## config.mk

```make
export PLATFORM = ihp-sg13g2
export DESIGN_NAME = fifo_burst_sched_flat
export DESIGN_NICKNAME = d
export VERILOG_FILES = /design/src/rtl/fifo_burst_sched_pkg.sv /design/src/rtl/fifo_burst_sched_if.sv /design/src/rtl/fifo_burst_sched_rr_arbiter.sv /design/src/rtl/fifo_burst_sched.sv /design/src/flat_wrapper.sv
export SDC_FILE = /design/constraint.sdc
export NUM_CORES = 1
export LEC_CHECK = 0
export ABC_AREA = 1
export BUFFER_PORTS_ARGS = -buffer_cell sg13g2_buf_2
export CORE_MARGIN = 17
export CORE_UTILIZATION = 46
export DETAILED_ROUTE_END_ITERATION = 8
export PLACE_DENSITY = 0.83
export SYNTH_ARGS = -nofsm -noshare
export SYNTH_HDL_FRONTEND = slang
export SYNTH_SLANG_ARGS = --single-unit
```

## constraint.sdc

```tcl
create_clock -name clk -period 2.3 [get_ports clk]
set_clock_uncertainty 0.1 [all_clocks]
set_input_delay 0.46 -clock clk [delete_from_list [all_inputs] [get_ports clk]]
set_output_delay 0.46 -clock clk [all_outputs]
set_load 0.02 [all_outputs]
```

## src/rtl/fifo_burst_sched_pkg.sv

```systemverilog
// Shared definitions for the fifo_2048 write arbiter / read burst scheduler.
// Latency: n/a (types, constants and a width helper only).
// Backpressure: n/a.
package fifo_sched_pkg;

  localparam int DEF_DATA_WIDTH = 16;
  localparam int DEF_DEPTH      = 2048;

  localparam logic [1:0] ST_IDLE  = 2'd0;
  localparam logic [1:0] ST_BURST = 2'd1;
  localparam logic [1:0] ST_GAP   = 2'd2;

  typedef enum logic [1:0] {
    IDLE  = ST_IDLE,
    BURST = ST_BURST,
    GAP   = ST_GAP
  } state_t;

  // Occupancy must represent 0..depth inclusive, hence one bit above the pointer.
  function automatic int level_width(input int depth);
    return $clog2(depth) + 1;
  endfunction

endpackage

```

## src/rtl/fifo_burst_sched_if.sv

```systemverilog
// Bundle of producer, FIFO-strobe and consumer signals around the burst scheduler.
// Latency: n/a (wiring only).
// Backpressure: req_ready grants producers; sink_ready stalls read strobes.
// Ports: slave = scheduler view, master = surrounding producers/FIFO/consumer view.
interface fifo_burst_sched_if #(
  parameter int NUM_REQ   = 4,
  parameter int DataWidth = fifo_sched_pkg::DEF_DATA_WIDTH,
  parameter int Depth     = fifo_sched_pkg::DEF_DEPTH
);
  import fifo_sched_pkg::*;

  localparam int LvlWidth = level_width(Depth);

  logic [NUM_REQ-1:0]           req_valid;
  logic [NUM_REQ*DataWidth-1:0] req_data;
  logic [NUM_REQ-1:0]           req_ready;
  logic                         fifo_wr;
  logic [DataWidth-1:0]         fifo_wr_data;
  logic                         fifo_rd;
  logic                         fifo_full;
  logic                         fifo_empty;
  logic [DataWidth-1:0]         fifo_data_out;
  logic                         sink_ready;
  logic                         sink_valid;
  logic [DataWidth-1:0]         sink_data;
  logic                         sink_last;
  logic                         flush;
  logic [LvlWidth-1:0]          level;
  logic                         busy;

  modport slave (
    input  req_valid, req_data, fifo_full, fifo_empty, fifo_data_out, sink_ready, flush,
    output req_ready, fifo_wr, fifo_wr_data, fifo_rd, sink_valid, sink_data, sink_last,
           level, busy
  );

  modport master (
    output req_valid, req_data, fifo_full, fifo_empty, fifo_data_out, sink_ready, flush,
    input  req_ready, fifo_wr, fifo_wr_data, fifo_rd, sink_valid, sink_data, sink_last,
           level, busy
  );

endinterface

```

## src/rtl/fifo_burst_sched_rr_arbiter.sv

```systemverilog
// Round-robin arbiter: one-hot grant to the first requester at or above the pointer.
// Latency: grant is combinational; pointer advances on the clock after a grant.
// Backpressure: enable=0 suppresses all grants and freezes the pointer.
// Ports: clk, rst (async active-low), req, enable in; grant out.
module rr_arbiter #(
  parameter int NUM_REQ = 4
) (
  input  logic               clk,
  input  logic               rst,
  input  logic [NUM_REQ-1:0] req,
  input  logic               enable,
  output logic [NUM_REQ-1:0] grant
);

  localparam int PW = $clog2(NUM_REQ);

  logic [PW-1:0] ptr;
  logic [PW-1:0] ptr_nxt;
  logic [PW-1:0] idx;
  logic          found;
  int            sum;

  always_comb begin
    grant   = '0;
    ptr_nxt = ptr;
    idx     = '0;
    found   = 1'b0;
    sum     = 0;
    if (enable) begin
      for (int k = 0; k < NUM_REQ; k++) begin
        if (!found) begin
          // Wrap the search index without a modulo so non-power-of-two counts work.
          sum = int'(ptr) + k;
          if (sum >= NUM_REQ) sum = sum - NUM_REQ;
          idx = PW'(sum);
          if (req[idx]) begin
            grant[idx] = 1'b1;
            found      = 1'b1;
            ptr_nxt    = (sum == NUM_REQ - 1) ? '0 : PW'(sum + 1);
          end
        end
      end
    end
  end

  always_ff @(posedge clk or negedge rst) begin
    if (!rst) ptr <= '0;
    else      ptr <= ptr_nxt;
  end

endmodule

```

## src/rtl/fifo_burst_sched.sv

```systemverilog
// Write arbiter and read burst scheduler in front of the shared fifo_2048 buffer.
// Latency: write grant same cycle; sink word one cycle after its fifo_rd strobe.
// Backpressure: no grants while full; sink_ready=0 stalls further fifo_rd strobes.
// Ports: clk, rst (async active-low), bus (slave modport of fifo_burst_sched_if).
module fifo_burst_sched #(
  parameter int DataWidth = fifo_sched_pkg::DEF_DATA_WIDTH,
  parameter int Depth     = fifo_sched_pkg::DEF_DEPTH,
  parameter int PtrWidth  = $clog2(Depth),
  parameter int NUM_REQ   = 4,
  parameter int BURST_LEN = 64
) (
  input logic                clk,
  input logic                rst,
  fifo_burst_sched_if.slave  bus
);
  import fifo_sched_pkg::*;

  localparam int              LvlW    = PtrWidth + 1;
  localparam logic [LvlW-1:0] DEPTH_L = LvlW'(Depth);
  localparam logic [LvlW-1:0] BURST_L = LvlW'(BURST_LEN);
  localparam logic [LvlW-1:0] ONE_L   = LvlW'(1);

  state_t               state, state_nxt;
  logic [LvlW-1:0]      level, beats, beats_nxt;
  logic                 flush_pend;
  logic                 wr_en, rd, last_rd;
  logic [NUM_REQ-1:0]   grant;
  logic [DataWidth-1:0] wr_mux, data_hold;
  logic                 sink_valid_q, sink_last_q;

  // rst is folded in so the combinational strobes drop the moment reset asserts.
  assign wr_en = rst && (level < DEPTH_L) && !bus.fifo_full;

  rr_arbiter #(.NUM_REQ(NUM_REQ)) u_arb (
    .clk    (clk),
    .rst    (rst),
    .req    (bus.req_valid),
    .enable (wr_en),
    .grant  (grant)
  );

  always_comb begin
    wr_mux = '0;
    for (int i = 0; i < NUM_REQ; i++) begin
      if (grant[i]) wr_mux = wr_mux | bus.req_data[i*DataWidth +: DataWidth];
    end
  end

  assign bus.req_ready    = grant;
  assign bus.fifo_wr      = |grant;
  assign bus.fifo_wr_data = wr_mux;
  assign bus.fifo_rd      = rd;
  assign bus.level        = level;
  assign bus.busy         = (state != IDLE);
  assign bus.sink_valid   = sink_valid_q;
  assign bus.sink_last    = sink_last_q;
  // FIFO read data arrives in the same cycle as sink_valid; hold the last word otherwise.
  assign bus.sink_data    = sink_valid_q ? bus.fifo_data_out : data_hold;

  always_comb begin
    state_nxt = state;
    beats_nxt = beats;
    rd        = 1'b0;
    last_rd   = 1'b0;
    unique case (state)
      IDLE: begin
        if (level >= BURST_L || (flush_pend && level != '0)) begin
          state_nxt = BURST;
          beats_nxt = (level < BURST_L) ? level : BURST_L;
        end
      end
      BURST: begin
        rd = bus.sink_ready && !bus.fifo_empty && (beats != '0);
        if (rd) begin
          beats_nxt = beats - ONE_L;
          if (beats == ONE_L) begin
            last_rd   = 1'b1;
            state_nxt = GAP;
          end
        end
      end
      GAP:     state_nxt = IDLE;
      default: state_nxt = IDLE;
    endcase
  end

  always_ff @(posedge clk or negedge rst) begin
    if (!rst) begin
      level <= '0;
    end else if (bus.fifo_wr && !rd && level != DEPTH_L) begin
      level <= level + ONE_L;
    end else if (rd && !bus.fifo_wr && level != '0) begin
      level <= level - ONE_L;
    end
  end

  always_ff @(posedge clk or negedge rst) begin
    if (!rst) begin
      state        <= IDLE;
      beats        <= '0;
      flush_pend   <= 1'b0;
      sink_valid_q <= 1'b0;
      sink_last_q  <= 1'b0;
      data_hold    <= '0;
    end else begin
      state        <= state_nxt;
      beats        <= beats_nxt;
      // Sticky until the buffer has been fully drained while idle.
      flush_pend   <= bus.flush || (flush_pend && !(state == IDLE && level == '0));
      sink_valid_q <= rd;
      sink_last_q  <= last_rd;
      if (sink_valid_q) data_hold <= bus.fifo_data_out;
    end
  end

endmodule

```

## src/flat_wrapper.sv

```systemverilog
// flat-port wrapper written by rule: the top's interface ports become plain ports
module fifo_burst_sched_flat import fifo_sched_pkg::*;
#(
  parameter int DataWidth = fifo_sched_pkg::DEF_DATA_WIDTH,
  parameter int Depth     = fifo_sched_pkg::DEF_DEPTH,
  parameter int PtrWidth  = $clog2(Depth),
  parameter int NUM_REQ   = 4,
  parameter int BURST_LEN = 64
)
  (clk, rst, bus_req_valid, bus_req_data, bus_fifo_full, bus_fifo_empty, bus_fifo_data_out, bus_sink_ready, bus_flush, bus_req_ready, bus_fifo_wr, bus_fifo_wr_data, bus_fifo_rd, bus_sink_valid, bus_sink_data, bus_sink_last, bus_level, bus_busy);
  fifo_burst_sched_if #(.NUM_REQ(NUM_REQ), .DataWidth(DataWidth), .Depth(Depth)) bus_i ();
  input logic clk;
  input logic rst;
  input wire logic [$bits(bus_i.req_valid)-1:0] bus_req_valid;
  input wire logic [$bits(bus_i.req_data)-1:0] bus_req_data;
  input wire logic [$bits(bus_i.fifo_full)-1:0] bus_fifo_full;
  input wire logic [$bits(bus_i.fifo_empty)-1:0] bus_fifo_empty;
  input wire logic [$bits(bus_i.fifo_data_out)-1:0] bus_fifo_data_out;
  input wire logic [$bits(bus_i.sink_ready)-1:0] bus_sink_ready;
  input wire logic [$bits(bus_i.flush)-1:0] bus_flush;
  output wire logic [$bits(bus_i.req_ready)-1:0] bus_req_ready;
  output wire logic [$bits(bus_i.fifo_wr)-1:0] bus_fifo_wr;
  output wire logic [$bits(bus_i.fifo_wr_data)-1:0] bus_fifo_wr_data;
  output wire logic [$bits(bus_i.fifo_rd)-1:0] bus_fifo_rd;
  output wire logic [$bits(bus_i.sink_valid)-1:0] bus_sink_valid;
  output wire logic [$bits(bus_i.sink_data)-1:0] bus_sink_data;
  output wire logic [$bits(bus_i.sink_last)-1:0] bus_sink_last;
  output wire logic [$bits(bus_i.level)-1:0] bus_level;
  output wire logic [$bits(bus_i.busy)-1:0] bus_busy;
  assign bus_i.req_valid = bus_req_valid;
  assign bus_i.req_data = bus_req_data;
  assign bus_i.fifo_full = bus_fifo_full;
  assign bus_i.fifo_empty = bus_fifo_empty;
  assign bus_i.fifo_data_out = bus_fifo_data_out;
  assign bus_i.sink_ready = bus_sink_ready;
  assign bus_i.flush = bus_flush;
  assign bus_req_ready = bus_i.req_ready;
  assign bus_fifo_wr = bus_i.fifo_wr;
  assign bus_fifo_wr_data = bus_i.fifo_wr_data;
  assign bus_fifo_rd = bus_i.fifo_rd;
  assign bus_sink_valid = bus_i.sink_valid;
  assign bus_sink_data = bus_i.sink_data;
  assign bus_sink_last = bus_i.sink_last;
  assign bus_level = bus_i.level;
  assign bus_busy = bus_i.busy;
  fifo_burst_sched #(.DataWidth(DataWidth), .Depth(Depth), .PtrWidth(PtrWidth), .NUM_REQ(NUM_REQ), .BURST_LEN(BURST_LEN)) u_core (.clk(clk), .rst(rst), .bus(bus_i));
endmodule
```

Word-level counts from Yosys, hierarchy flattened
Cells that the tools add are included.
W data, S select, Z words.
{"block": "op_classes", "bitwise": 6, "n_addsub": 14, "n_mux": 76, "n_eq_ne": 10, "order_cmp": 15, "reduce_logical": 32}
{"operator": "$mux W32", "count": 11}
{"operator": "$eq A32 B3 Y1 const B", "count": 4}
{"operator": "$mux W16", "count": 5}
{"operator": "$mux W12", "count": 5}
{"operator": "$or A16 B16 Y16", "count": 3}
{"operator": "$mux W4", "count": 11}
{"operator": "$mux W2", "count": 14}
{"operator": "$pmux W12 S2", "count": 1}
{"operator": "$reduce_bool A12 Y1", "count": 2}
{"operator": "$sub A12 B1 Y12 const B", "count": 2}
{"operator": "$mux W1", "count": 20}
{"operator": "$logic_and A1 B1 Y1", "count": 15}
{"operator": "$add A12 B1 Y12 const B", "count": 1}
{"operator": "$eq A12 B1 Y1 const B", "count": 1}
{"operator": "$ge A12 B7 Y1 const B", "count": 1}
{"operator": "$logic_not A12 Y1", "count": 1}
{"operator": "$lt A12 B12 Y1 const B", "count": 1}
{"operator": "$lt A12 B7 Y1 const B", "count": 1}
{"operator": "$lt A2 B3 Y1 const B", "count": 4}
{"operator": "$ne A12 B12 Y1 const B", "count": 1}
{"operator": "$or A4 B4 Y4", "count": 3}
{"operator": "$sub A3 B3 Y4 const B", "count": 3}
{"operator": "$ge A3 B3 Y1 const B", "count": 3}
{"operator": "$add A2 B2 Y2 const B", "count": 4}
{"operator": "other kinds (16)", "count": 36}
{"block": "word_totals", "word_cells": 161, "output_inout_bits": 53, "ff_bits": 47, "inputBits": 90}

Longest topological paths before layout
{"block": "depth", "ltp_word": 39, "mapped_depth": 29, "ltp_nobuf": 26}

Modules after synthesis
Synthesis repeated with hierarchy kept, for this count alone.
{"block": "unflattened", "hier_cells": 436, "area_unflattened_um2": 5784.1}
{"mod": "fifo_burst_sched", "cells_each": 361, "seq_area_each_um2": 2204.5, "instances": 1, "area_each_um2": 5029.3}
{"mod": "rr_arbiter", "cells_each": 75, "seq_area_each_um2": 98.0, "instances": 1, "area_each_um2": 754.8}

Least setup slack after synthesis
No wires, ideal clock.
{"block": "synth_path", "path_type": "input -> register", "from": "in bus_req_valid[1]", "to": "reg u_core.level[10] (netlist: u_core.bus.level[10])", "setup_time_ns": 0.119, "setup_slack_ns": -0.017, "arrival_ns": 2.097, "path_stages": 24, "required_ns": 2.081, "n_path_buf": 3, "cell_sequence": "nand2_1 > nand3_1 > nand2_2 > nand2_2 > nor3_2 > nor2_1 > nor2b_2 > buf_8 > nor2_2 > nand3_1 > buf_4 > nand2_2 > buf_4 > xnor2_1 > a21oi_1 > nand2_2 > nand2_2 > nand2_2 > nand2_2 > nand3_1 > nand2_1 > nand2_1 > nand3_1 > nand2_2"}
{"block": "synth_between", "elab_chain_cells": 21, "elab_cells_between_ends": 38, "classes_between": "mux (28); bitwise (3); reduce/logical (7)"}
{"item": "start, declared", "line": "flat_wrapper.sv:14", "text": "input wire logic [$bits(bus_i.req_valid)-1:0] bus_req_valid;"}
{"item": "$bmux W1 S2", "line": "fifo_burst_sched_rr_arbiter.sv:36", "text": "if (req[idx]) begin"}
{"item": "$mux W1 (not written as such)", "line": "fifo_burst_sched_rr_arbiter.sv:36"}
{"item": "$mux W4", "line": "fifo_burst_sched_rr_arbiter.sv:36"}
{"item": "$mux W4", "line": "fifo_burst_sched_rr_arbiter.sv:29", "text": "if (enable) begin"}
{"item": "$or A4 B4 Y4 (no line)"}
{"item": "$mux W4", "line": "fifo_burst_sched_rr_arbiter.sv:36"}
{"item": "$mux W4", "line": "fifo_burst_sched_rr_arbiter.sv:31", "text": "if (!found) begin"}
{"item": "$mux W4", "line": "fifo_burst_sched_rr_arbiter.sv:29"}
{"item": "(+5 left out)"}
{"item": "$mux W4", "line": "fifo_burst_sched_rr_arbiter.sv:36"}
{"item": "$mux W4 *", "line": "fifo_burst_sched_rr_arbiter.sv:31"}
{"item": "$mux W4 *", "line": "fifo_burst_sched_rr_arbiter.sv:29"}
{"item": "$reduce_or A4 Y1 *", "line": "fifo_burst_sched.sv:50", "text": "assign bus.fifo_wr = |grant;"}
{"item": "named net bus_fifo_wr", "line": "flat_wrapper.sv:22", "text": "output wire logic [$bits(bus_i.fifo_wr)-1:0] bus_fifo_wr;"}
{"item": "$logic_not A1 Y1", "line": "fifo_burst_sched.sv:92", "text": "end else if (rd && !bus.fifo_wr && level != '0) begin"}
{"item": "$logic_and A1 B1 Y1 (2 in series)", "line": "fifo_burst_sched.sv:92"}
{"item": "$reduce_bool A2 Y1 (no line)"}
{"item": "end signal, assigned", "line": "fifo_burst_sched.sv:91", "text": "level <= level + ONE_L;"}
{"item": "end signal, assigned", "line": "fifo_burst_sched.sv:93", "text": "level <= level - ONE_L;"}
{"item": "end, declared", "line": "fifo_burst_sched.sv:24", "text": "logic [LvlW-1:0] level, beats, beats_nxt;"}
Mark *: on every way through the listed nets, which the timed path passes. The rest lies on a longest branch. The select of a mux whose other input is x is not followed.
A chain may end at the register's enable or synchronous reset.

Worst setup path after layout
{"block": "layout_path", "from": "reg u_core.u_arb.ptr[0]", "to": "reg u_core.level[10] (netlist: u_core.bus.level[10])"}
{"block": "layout_between", "elab_chain_cells": 26, "elab_cells_between_ends": 80, "classes_between": "add/sub (7); order compare (12); mux (47); bitwise (3); reduce/logical (11)"}
{"item": "start, declared", "line": "fifo_burst_sched_rr_arbiter.sv:17", "text": "logic [PW-1:0] ptr;"}
{"item": "start signal, assigned", "line": "fifo_burst_sched_rr_arbiter.sv:48", "text": "else ptr <= ptr_nxt;"}
{"item": "$add A2 B1 Y3, or another cell as far along", "line": "fifo_burst_sched_rr_arbiter.sv:33", "text": "sum = int'(ptr) + k;"}
{"item": "$sub A3 B3 Y4, or another cell as far along", "line": "fifo_burst_sched_rr_arbiter.sv:34", "text": "if (sum >= NUM_REQ) sum = sum - NUM_REQ;"}
{"item": "$mux W32 (on tied branches)", "line": "fifo_burst_sched_rr_arbiter.sv:34, fifo_burst_sched_rr_arbiter.sv:29"}
{"item": "$mux W32, or another cell as far along", "line": "fifo_burst_sched_rr_arbiter.sv:31"}
{"item": "$mux W32 or $logic_and A1 B1 Y1 (tied branches)", "line": "fifo_burst_sched_rr_arbiter.sv:29, fifo_burst_sched_rr_arbiter.sv:37"}
{"item": "$lt A2 B3 Y1 (not written as such), or another cell as far along", "line": "fifo_burst_sched_rr_arbiter.sv:37", "text": "grant[idx] = 1'b1;"}
{"item": "$logic_and A1 B1 Y1 (not written as such) or $demux W1 S2 (tied branches)", "line": "fifo_burst_sched_rr_arbiter.sv:37"}
{"item": "$mux W1 (not written as such) or $mux W4 (tied branches)", "line": "fifo_burst_sched_rr_arbiter.sv:37, fifo_burst_sched_rr_arbiter.sv:36"}
{"item": "(+9 left out)"}
{"item": "$or A4 B4 Y4 (no line)"}
{"item": "$mux W4", "line": "fifo_burst_sched_rr_arbiter.sv:36"}
{"item": "$mux W4 *", "line": "fifo_burst_sched_rr_arbiter.sv:31"}
{"item": "$mux W4 *", "line": "fifo_burst_sched_rr_arbiter.sv:29"}
{"item": "$reduce_or A4 Y1 *", "line": "fifo_burst_sched.sv:50"}
{"item": "$logic_not A1 Y1", "line": "fifo_burst_sched.sv:92"}
{"item": "$logic_and A1 B1 Y1 (2 in series)", "line": "fifo_burst_sched.sv:92"}
{"item": "$reduce_bool A2 Y1 (no line)"}
Mark *: on every way between the ends. The rest lies on a longest branch, timed or not. The select of a mux whose other input is x is not followed.

==> flow_summary.json <==
{
  "run_status": "complete, but fails checks",
  "failed_checks": "setup timing",
  "hold_class": "flop to flop",
  "synthCells": 447,
  "drive_above_1_share_pct": 33.78,
  "synth.area.top_cells": "dfrbpq_1 (39%), nand2_1 (13%), mux2_1 (4.9%)",
  "via_per_inst": 5.587,
  "fin_crit_ps": 2376,
  "rsz0062_at_grt": "yes",
  "clk_latency_ps": 230,
  "ant_nets": 0,
  "area_delta_synth_final_pct": 33.57,
  "reg2reg_depth": 26,
  "stdcell_count": 669,
  "required_ps": 2310,
  "synth_nets": 537,
  "synth_seq_cells": 47,
  "ys_warn_count": 1,
  "num_rows": 29,
  "setup_violations": 4,
  "start_util_pct": 48.06,
  "nWellTaps": 0,
  "drtPass1Iterations": 4,
  "drtIter0Drc": 285,
  "metal3_length_um": 6703,
  "grt_pass1_wl_um": 22700,
  "min_path_cells": 2,
  "io_buffers": 142,
  "place.detailed.hpwl_um": 12340,
  "synth_area_leader_cell": "dfrbpq_1",
  "wire_per_inst_um": 22.77,
  "final_util_pct": 64.19,
  "antenna_found_initial": 0,
  "track_usage_pct": 8.963,
  "path_depth": 26,
  "syn_avg_cell_area_um2": 13.35,
  "critPathLaunchType": "flop",
  "wl_metal4_um": 746,
  "vdd_drop_max_v": 0.005203,
  "drc_errors": 0,
  "worstMarginPinSlew_ps": 331.2,
  "numCtsBuffers": 9,
  "pin_count": 143,
  "grt_max_degree": 9,
  "core_mm2": 0.01242,
  "htreeDepth": 3,
  "synth_top_area_share_pct": 38.59,
  "power_leakage_nw": 334.1,
  "grt_pass1_vias": 3522,
  "diodes": 0,
  "synth_area_mm2": 0.005968,
  "dieArea_mm2": 0.02187,
  "cts_root_buf": "buf_4",
  "maxSlewViolCount": 0,
  "hold_buffers": 0,
  "slowest_delay_ps": 210,
  "fin_tns_setup_ps": -166.8,
  "fp.dieH_um": 147.9,
  "die_x_um": 147.9,
  "crit_buf_inv": 5,
  "ys_types": 32,
  "drv_fanout": 0,
  "critPathSlowestCell": "dfrbpq_2",
  "max_freq_mhz": 420.9,
  "wl_um": 15240,
  "grt_overflow_total": 0,
  "critPathArrivalTime_ps": 2380,
  "drv_cap": 0,
  "crit_type": "flop to flop",
  "fin_crit_sh_pct": 103.3,
  "place_inst": 644,
  "layout.nets": 760,
  "fin_ws_ps": -75.81,
  "slew_headroom_pct": 86.79,
  "clockBufferDepth": 2,
  "place.gp.congestion": 0.5152,
  "cts.sinks": 47,
  "power_density_mw_per_mm2": 488.5,
  "crit_family": "simple AND/OR/NAND/NOR gates",
  "seq_area_frac_synth_pct": 38.59,
  "cts_tree": "built",
  "cp_common_cell": "nand2_2",
  "vias": 3738,
  "cp-end-kind": "flop",
  "cts.reportedPaths.clkPinSlew_ps": 40,
  "hold_viol": 0,
  "wl_metal2_um": 7761,
  "crit_fanout": 8
}
cells in the mapped netlist:
library cell and n:
nand2_1 108, dfrbpq_1 47, inv_1 47, nor2_1 35, o21ai_1 30, nand3_1 20, a21oi_1 18, a22oi_1 18
nand2_2 17, mux2_1 16, nand4_1 14, nor2_2 12, xnor2_1 12, buf_1 9, nand2b_1 6, nor3_1 6
and2_1 4, buf_8 4, inv_2 4, nor2b_1 4, a21o_1 2, a221oi_1 2, buf_4 2, nor3_2 2
a21oi_2 1, and3_1 1, buf_16 1, inv_4 1, inv_8 1, nor2b_2 1, nor4_1 1, xor2_1 1
power by group:
part	switching [mW]	total, mW	internal (mW)
Sequential	0.163	1.65	1.48
Clock	0.170	0.316	0.145
Combinational	1.11	1.93	0.823
Total	1.44	3.89	2.45
state kept, by name, summed over array words and instances, names as in the netlist:
register and cells:
u_core.flush_pend 1, u_core.beats 12, u_core.u_arb.ptr 2, u_core.bus.sink_valid 1, u_core.bus.level 12, u_core.bus.sink_last 1
u_core.state 2, u_core.data_hold 16
what timing repair did:
| item | in CTS | in global routing |
|---|---|---|
| setup buffers | 9 | 9 |
| resized for setup | 6 | 35 |
| hold endpoints to repair | 0 | 0 |
| setup endpoints to repair | 19 | 31 |
| pin swaps | 5 | 12 |
per-layer routing:
| layer | up-vias | GRT usage [%] | part of all wire, % |
|---|---|---|---|
| Metal5 | - | 0 | 0.16 |
| Metal4 | 4 | 0.1686 | 4.9 |
| Metal3 | 141 | 13.53 | 44 |
| Metal2 | 1650 | 23.31 | 51 |
| Metal1 | 1943 | - | - |
metrics by stage:
stage          area [um2]  setup slack [ps]  hold slack [ps]  power, mW
2_1_floorplan        5980            -4.837            145.6      2.843
3_3_place_gp         7571            -57.42            160.9      3.379
3_5_place_dp         7571            -182.0            164.7      3.447
4_1_cts              7780             3.437            176.8      3.817
5_1_grt              7971            -286.4            191.7      4.161
6_report             7971            -75.81            173.2      3.893
worst register-to-register path, stage by stage (launching register included):
cell	delay (ps)
dfrbpq_2	210
buf_8	90
inv_8	30
nand2_2	50
nand3_1	170
nand2_2	70
nand2_2	110
inv_2	60
nand3_1	80
nand3_1	60
nand2_1	80
nand3_1	50
buf_4	100
nand2_2	100
inv_4	50
nor2_2	50
nor2_2	60
nand4_1	190
nand2_2	80
nand2_2	50
nand2_2	40
nand2_2	50
nand2_2	40
nand3_1	90
nand3_1	50
nand3_1	100
nand2_2	40
cells in the final DEF (no fill, tap or decap):
master    count
buf_2       151
nand2_1      99
buf_1        69
inv_1        45
dfrbpq_1     45
nor2_1       33
o21ai_1      30
nand2_2      26
nand3_1      20
a22oi_1      18
mux2_1       16
a21oi_1      16
nor2_2       14
nand4_1      14
xnor2_1      12
buf_4        12
nand2b_1      6
nor3_1        6
inv_2         5
buf_8         5
nor2b_1       4
inv_4         3
and2_1        3
a21oi_2       3
nor3_2        2
a21o_1        2
a221oi_1      2
dfrbpq_2      2
inv_8         1
nor2b_2       1
nor4_1        1
and3_1        1
xor2_1        1
and2_2        1
cells by family after synthesis:
group | count (synthesis) | share of synthesized area, %
compound gates | 71 | 11.73
simple gates | 231 | 32.48
flops | 47 | 38.59
buf+inv | 69 | 9.183
xor+xnor | 13 | 3.162
mux | 16 | 4.865
layout make-up:
| cell class | count | area (um2) |
|---|---|---|
| inverters | 53 | 326.6 |
| multi-input cells | 331 | 3170 |
| repair buffers | 228 | 2032 |
| clock buffers | 9 | 130.6 |
| fillers | 637 | 4447 |
| clock inverters | 1 | 5.443 |
| flip-flops and latches | 47 | 2306 |
final timing paths:
kind | from | endpoint | slack (ps)
worst min-delay path | u_core.beats[11] | u_core.beats[11] | 170
worst max-delay path | u_core.u_arb.ptr[0] | u_core.bus.level[10] | -80
max in group asynchronous | rst | u_core.u_arb.ptr[0] | 1030
min in group asynchronous | rst | u_core.data_hold[11] | 530
worst min register to register | u_core.beats[11] | u_core.beats[11] | 170
worst max register to register | u_core.u_arb.ptr[0] | u_core.bus.level[10] | -80
Power figures use the tool's default switching activity.
